`src/rtl/syn_updown_counter_param.sv`:
```
// -----------------------------------------------------------------------------
// syn_updown_counter_param
//
// Parametrised synchronous up/down counter with a runtime terminal value.
// The count range is 0..limit. When the count runs past either end it either
// wraps to the other end or holds there, depending on SATURATE. Either case
// raises a one-cycle registered event pulse.
//
// Parameters:
//   WIDTH     - counter width in bits (>= 1)
//   SATURATE  - 0: wrap at the terminal values, 1: hold at the terminal values
//   RESET_VAL - value forced into q while clear is high (not clamped to limit)
//
// Ports:
//   clk     in   rising-edge clock
//   clear   in   asynchronous active-high reset
//   en      in   count enable (0 = hold)
//   M       in   direction: 1 = up, 0 = down
//   load    in   synchronous parallel load strobe (beats en)
//   din     in   parallel load value (clamped to limit)
//   limit   in   terminal (maximum) count
//   q       out  registered count
//   at_max  out  combinational, q == limit
//   at_zero out  combinational, q == 0
//   evt     out  registered pulse on a wrap or a blocked count
// -----------------------------------------------------------------------------
module syn_updown_counter_param #(
  parameter int unsigned          WIDTH     = 3,
  parameter bit                   SATURATE  = 1'b0,
  parameter logic [WIDTH-1:0]     RESET_VAL = '0
) (
  input  logic             clk,
  input  logic             clear,
  input  logic             en,
  input  logic             M,
  input  logic             load,
  input  logic [WIDTH-1:0] din,
  input  logic [WIDTH-1:0] limit,
  output logic [WIDTH-1:0] q,
  output logic             at_max,
  output logic             at_zero,
  output logic             evt
);

  localparam logic [WIDTH-1:0] ONE  = WIDTH'(1);
  localparam logic [WIDTH-1:0] ZERO = '0;

  logic [WIDTH-1:0] q_q, q_d;
  logic             evt_q, evt_d;

  // Next-state logic. Priority: load > en > hold. clear is handled
  // asynchronously in the register block.
  always_comb begin
    q_d   = q_q;
    evt_d = 1'b0;
    if (load) begin
      q_d = (din > limit) ? limit : din;
    end else if (en) begin
      if (M) begin
        if (q_q < limit) begin
          q_d = q_q + ONE;
        end else begin
          // At or above the terminal value (limit may have been lowered at
          // runtime): the increment is either wrapped or blocked.
          evt_d = 1'b1;
          q_d   = SATURATE ? limit : ZERO;
        end
      end else begin
        if (q_q > limit) begin
          // limit was lowered below q: pull q back into range, no event.
          q_d = limit;
        end else if (q_q != ZERO) begin
          q_d = q_q - ONE;
        end else begin
          evt_d = 1'b1;
          q_d   = SATURATE ? ZERO : limit;
        end
      end
    end
  end

  always_ff @(posedge clk or posedge clear) begin
    if (clear) begin
      q_q   <= RESET_VAL;
      evt_q <= 1'b0;
    end else begin
      q_q   <= q_d;
      evt_q <= evt_d;
    end
  end

  assign q       = q_q;
  assign evt     = evt_q;
  assign at_max  = (q_q == limit);
  assign at_zero = (q_q == ZERO);

endmodule

```
`config.mk`:
```
export PLATFORM = ihp-sg13g2
export DESIGN_NAME = syn_updown_counter_param
export DESIGN_NICKNAME = d
export VERILOG_FILES = /design/src/rtl/syn_updown_counter_param.sv
export SDC_FILE = /design/constraint.sdc
export NUM_CORES = 1
export LEC_CHECK = 0
export ABC_CLOCK_PERIOD_IN_PS = 800
export BUFFER_PORTS_ARGS = -buffer_cell sg13g2_buf_2
export CAP_MARGIN = 0
export CORE_UTILIZATION = 25
export DETAILED_ROUTE_END_ITERATION = 7
export SYNTH_ARGS = -nofsm -noshare
export SYNTH_HDL_FRONTEND = slang
export SYNTH_SLANG_ARGS = --single-unit
```
`constraint.sdc`:
```
create_clock -name clk -period 0.8 [get_ports clk]
set_input_delay 0.12 -clock clk [delete_from_list [all_inputs] [get_ports clk]]
set_output_delay 0.12 -clock clk [all_outputs]
set_load 0.05 [all_outputs]
```
==> results.md, run 1 <==
* Status: finished with violations
* Failing checks: setup timing
* Seq/Total Area, Yosys at 18.2%
* Metal4 WL at 89 microns
* CP max FO at 5
* CP required at just under 0.7 ns
* Tapcells at 0
* Max_slew headroom at 93.9%
* CP Buf/Inv Count at 2
* Reg2reg start: q[1]$_DFFE_PP0P_
* Reg2reg path depth at 6
* Syn_nets at 99
* Least-Margin Pin Slew at 0.152 ns
* Fin crit share at 116%
* Skew-Pair Late Insertion Delay at 0.14 ns
* CP top delay family: simple AND/OR/NAND/NOR gates
* Clock sinks at 4
* Hold depth at 3
* Post-route minimum period at 0.928 ns
* Total routed wirelength at 2720 microns
* RSZ-0062 raised after global routing: yes
* Die width at roughly 100 microns
* CP Class: flip-flop to output port
* # diodes at 0
* Number of global-route vias before repair at 765
* Mapped Area at 1080 sq um
* DP Area at around 1400 sq um
* Post-route ant nets at 0
* Slowest-stage cell, CP: dfrbpq_2
* WL Metal2 at 1580 microns
* I/O Buffers at 16
* Die ar. at between 10,000 and 15,000 sq um
* Final core occ at 36.8%
* Inst Count DP at 127
* Initial antenna violation count at 0
* Finished Cell Area at 1540 sq um
* Setup WS post-layout at -0.128 ns
* IO Count at 17
* Routed wl Metal3 at between 1000 and 1500 microns
* Setup Skew at between 0.004 and 0.005 ns
* Leakage power figure at approximately 170 nW
* Pins over their fanout limit at 0
* Gr usage total at ~4%
* Mapped Cells at 88
* Area growth from synthesis to layout at 43.0%
* Wire per inst at 19.9 microns
* First-pass GRT wire length at 4520 microns
* TritonRoute pass-1 iters at 4
* Clock transition at the registers of the reported paths at about 0.040 ns
* Final setup vio count at 6
* Highest clock rate at between 1000 and 1500 MHz
* Hold Crit Endpoint: evt$_DFF_PP0_
* Final Non-Filler Cells at 137
* CP endpoint kind: output port
* Fin. max-slew vios at 0
* Clock root cell: buf_2
* Worst setup SP type: flip-flop
* Max incr delay on CP at 0.22 ns
* Hpwl dp at about 2100 microns
* Vias at 748
* FF-to-FF End: q[1]$_DFFE_PP0P_
* CTS H-tree lvls at 1
* CTS tree: done
* CTS Buf Count at 3
* DRC at 0
* HP Start: M
* Max VDD drop at 0.00167 V
* Core Box Area at 4190 sq um
* Pwr/cell area at about 640 nW/um^2
* Min Hold Slack at 0.226 ns
* Final hold vios at 0
* Iter 0 DRT Violations at 54
* DIE HEIGHT at 101 microns
* Worst min path class: primary input to flip-flop
* Clock Tree Buf Depth at 2
* Layout cell share with drive strength beyond 1 at 33.6%
* Setup Total Neg Slack at -0.457 ns
* Avg Inst Size Synth at 12.3 sq um
* R2R setup slack at -0.08 ns
* Yosys reg bits at 4
* Vias per Instance at 5.46
* Largest net degree at the start of global routing at 9
* CP arrival at 0.81 ns
* Max Cap Viol at 0
* Synth warn at 1
* Placer Congestion at 0.496
* CP cell instances: nor2b_1 -> buf_1 -> nor4_2 -> buf_8
* Gr ovfl total at 0
* Initial Utilization at approximately a quarter
* Rows at 17
* Top FF cell, synth: dfrbpq_1
* Yosys cell types at 25
* Nets@finish at 149
## layout by cell type, fill, tap and decap left out, drive strengths merged
| cell type | instances |
|---|---|
| buf | 55 |
| o21ai | 11 |
| nor2b | 10 |
| nor2 | 8 |
| nand2b | 7 |
| nand3 | 6 |
| a21oi | 6 |
| nand2 | 6 |
| nor3 | 5 |
| inv | 4 |
| dfrbpq | 4 |
| nand4 | 3 |
| xor2 | 2 |
| a221oi | 2 |
| and2 | 2 |
| nand3b | 2 |
| a22oi | 2 |
| xnor2 | 1 |
| nor4 | 1 |
## power breakdown
part           internal (mW)  switching [mW]
clock network         0.0872          0.0537
registers              0.303          0.0220
logic                  0.252           0.264
total                  0.643           0.340
## synth_stat cells (2+ instances only)
cell,count,area [sq um]
nor3_1,3,27.2
nand2_1,6,43.5
nor2b_1,7,63.5
nor2_1,7,50.8
a221oi_1,2,29.0
nand3b_1,2,25.4
o21ai_1,11,99.8
and2_1,2,18.1
nand3_1,6,54.4
a21oi_1,5,45.4
nor2b_2,3,38.1
a22oi_1,2,21.7
inv_1,4,21.8
nor3_2,2,32.7
xor2_1,2,29.0
nand2b_1,7,63.5
nand4_1,3,32.7
buf_8,2,47.2
dfrbpq_1,4,196
buf_4,3,43.5
## worst max-delay path by stage
| stage | to | cells after the start | slack, ns | from |
|---|---|---|---|---|
| floorplan | q[0]$_DFFE_PP0P_ | 5 | -0.25 | q[2]$_DFFE_PP0P_ |
| global placement | q[0]$_DFFE_PP0P_ | 6 | -0.07 | q[1]$_DFFE_PP0P_ |
| detailed placement | q[0]$_DFFE_PP0P_ | 7 | -0.07 | limit[2] |
| CTS | at_max | 4 | -0.12 | q[1]$_DFFE_PP0P_ |
| global route | at_max | 4 | -0.17 | q[2]$_DFFE_PP0P_ |
| finish | at_max | 4 | -0.13 | q[2]$_DFFE_PP0P_ |
## registers in the layout, summed over array words and instances, names as in the netlist
signal and count:
evt 1, q 3
## worst reg2reg max path, stage delays in order (launching register included)
cell and delay, ns:
dfrbpq_2 0.21, buf_2 0.09, buf_2 0.08, nor2b_2 0.08
o21ai_1 0.11, o21ai_1 0.07, o21ai_1 0.11
## through the flow
stage / total power, mW / setup slack [ns]
CTS: 0.941 / -0.116
finish: 0.983 / -0.128
global placement: 0.749 / -0.0677
detailed placement: 0.756 / -0.0706
global route: 1.04 / -0.171
floorplan: 0.642 / -0.246
## layout make-up
| cell class | count | area (sq um) |
|---|---|---|
| sequential | 4 | 201 |
| fill | 287 | 2650 |
| multi-input combinational | 74 | 751 |
| clock buffer | 4 | 34.5 |
| inverter | 4 | 21.8 |
| timing repair buffer | 51 | 535 |
## cell families after synthesis
| logic type | share of synthesized area, % |
|---|---|
| buffers and inverters | 14.6 |
| AO/OA/AOI/OAI | 19.5 |
| XOR/XNOR | 4.03 |
| AND/OR/NAND/NOR | 43.7 |
| flip-flops | 18.2 |
## per-layer routing
metal	vias up	GRT usage, %	share of wire (%)
Metal3	18	5.48	39
Metal4	0	0	3.3
Metal1	405	-	-
Metal2	325	11.4	58
Metal5	-	0	0
## repair_timing
action	in CTS	in global routing
setup endpoints to repair	6	9
resized for setup	8	9
endpoints found under the hold margin	0	0
hold buffers	0	0
pin swaps	5	6
setup buffers	5	2
gates cloned	0	0
No activity file was read; power rests on OpenSTA's default activity.
==> inputs of run 2 (changes only) <==
ABC_CLOCK_PERIOD_IN_PS = default   (was 800)
PLACE_DENSITY_LB_ADDON = 0.12   (was default)
SKIP_CTS_REPAIR_TIMING = 1   (was default)
==> results.md, run 2 (synthesis gave the netlist of run 1 again) <==
* Status: finished with violations
* Failing checks: setup timing
* Wire per inst at 19.7 microns
* Gr ovfl total at 0
* Commonest cells after routing, fill and taps aside: buf_2, buf_1, o21ai_1
* Clock sinks at 4
* HP Start: M
* Area growth from synthesis to layout at 46.7%
* Least-Margin Pin Slew at 0.147 ns
* CTS H-tree lvls at 1
* DRC at 0
* CP endpoint kind: output port
* Clock root cell: buf_2
* First-pass GRT wire length at 4230 microns
* Rows at 17
* Worst setup SP type: flip-flop
* CP max FO at 8
* Iter 0 DRT Violations at 55
* Fin. max-slew vios at 0
* Core Box Area at 4190 sq um
* Reg2reg path depth at 7
* Leakage power figure at around 170 nW
* Hold Crit Endpoint: evt$_DFF_PP0_
* Vias per Instance at 5.42
* Max_slew headroom at between 90% and 100%
* Max incr delay on CP at 0.23 ns
* Final core occ at between 30% and 40%
* Initial Utilization at 25.7%
* Reg2reg start: q[0]$_DFFE_PP0P_
* Final setup vio count at 6
* CP arrival at 0.85 ns
* Initial antenna violation count at 0
* Nets@finish at 147
* CP Class: flip-flop to output port
* CTS Buf Count at 3
* Clock Tree Buf Depth at 2
* Pwr/cell area at 632 nW/um^2
* CP cell instances: buf_4 -> buf_8 -> nor3_2 -> buf_2 -> buf_8
* WL Metal2 at 1480 microns
* Placer Congestion at 0.490
* CTS tree: done
* # diodes at 0
* Fin crit share at 121%
* Setup WS post-layout at -0.170 ns
* DIE HEIGHT at slightly above 100 microns
* IO Count at 17
* Worst min path class: primary input to flip-flop
* Skew-Pair Late Insertion Delay at roughly 0.14 ns
* Clock transition at the registers of the reported paths at about 0.030 ns
* DR top layer: Metal4
* Final Non-Filler Cells at 135
* I/O Buffers at 16
* Slowest-stage cell, CP: dfrbpq_2
* TritonRoute pass-1 iters at 3
* FF-to-FF End: q[1]$_DFFE_PP0P_
* Die width at 101 microns
* CP required at 0.68 ns
* Number of global-route vias before repair at 771
* Setup Total Neg Slack at -0.770 ns
* Routed wl Metal3 at roughly 1200 microns
* CP Buf/Inv Count at 4
* Vias at approximately 730
* Inst Count DP at 127
* Total routed wirelength at 2660 microns
* Max reg flops at 3
* Final hold vios at 0
* Largest net degree at the start of global routing at 9
* Setup Skew at 0.00350 ns
* Max VDD drop at 0.00333 V
* Pins over their fanout limit at 0
* Post-route ant nets at 0
* CP top delay family: buffers and inverters
* Gr usage total at 3.77%
* Tapcells at 0
* Hpwl dp at approximately 2200 microns
* Hold depth at 3
* Layout cell share with drive strength beyond 1 at 36.3%
* Post-route minimum period at 0.970 ns
* R2R setup slack at -0.16 ns
* CP dominant cell by count: buf_8
* Max Cap Viol at 0
* RSZ-0062 raised after global routing: yes
* Highest clock rate at 1030 MHz
* Die ar. at 10,100 sq um
* Commonest non-fill, non-tap cell in the layout: buf_2
* Metal4 WL at 6 microns
-- run 2: worst max-delay path by stage --
stage                                start          endpoint  cells past startpoint
final                     q[0]$_DFFE_PP0P_           at_zero                      5
after global routing      q[0]$_DFFE_PP0P_            at_max                      4
after CTS                 q[0]$_DFFE_PP0P_            at_max                      4
after detailed placement          limit[0]  q[1]$_DFFE_PP0P_                      7
after global placement    q[0]$_DFFE_PP0P_  q[1]$_DFFE_PP0P_                      6
after floorplan           q[2]$_DFFE_PP0P_  q[0]$_DFFE_PP0P_                      5
-- run 2: metal layers --
metal | GRT usage [%] | vias to the layer above
Metal5 | 0 | -
Metal4 | 0 | 0
Metal2 | 9.12 | 331
Metal3 | 6.31 | 2
Metal1 | - | 399
-- run 2: cell type report --
cell class	count	area [sq um]
Fill cell	295	2610
Multi-Input combinational cell	74	758
Timing Repair Buffer	49	566
Sequential cell	4	201
Clock buffer	4	34.5
Inverter	4	23.6
-- run 2: where the power goes --
group	switching [mW]	internal (mW)	total, mW
sequential	0.0238	0.304	0.327
clock	0.0515	0.0871	0.139
combinational	0.261	0.274	0.536
total	0.337	0.665	1.00
-- run 2: tightest hold or removal path, cell delays in order --
cell and delay, ns:
buf_2 0.08, nor2_1 0.09, nor3_2 0.05
-- run 2: per-stage QoR --
| stage | total power [mW] | worst slack (ns) | hold WS [ns] | cell area [sq um] |
|---|---|---|---|---|
| 2_1_floorplan | 0.642 | -0.246 | 0.238 | 1100 |
| 3_3_place_gp | 0.787 | -0.0772 | 0.380 | 1420 |
| 3_5_place_dp | 0.783 | -0.0846 | 0.357 | 1420 |
| 4_1_cts | 0.929 | -0.171 | 0.204 | 1450 |
| 5_1_grt | 1.07 | -0.211 | 0.229 | 1580 |
| 6_report | 1.00 | -0.170 | 0.228 | 1580 |
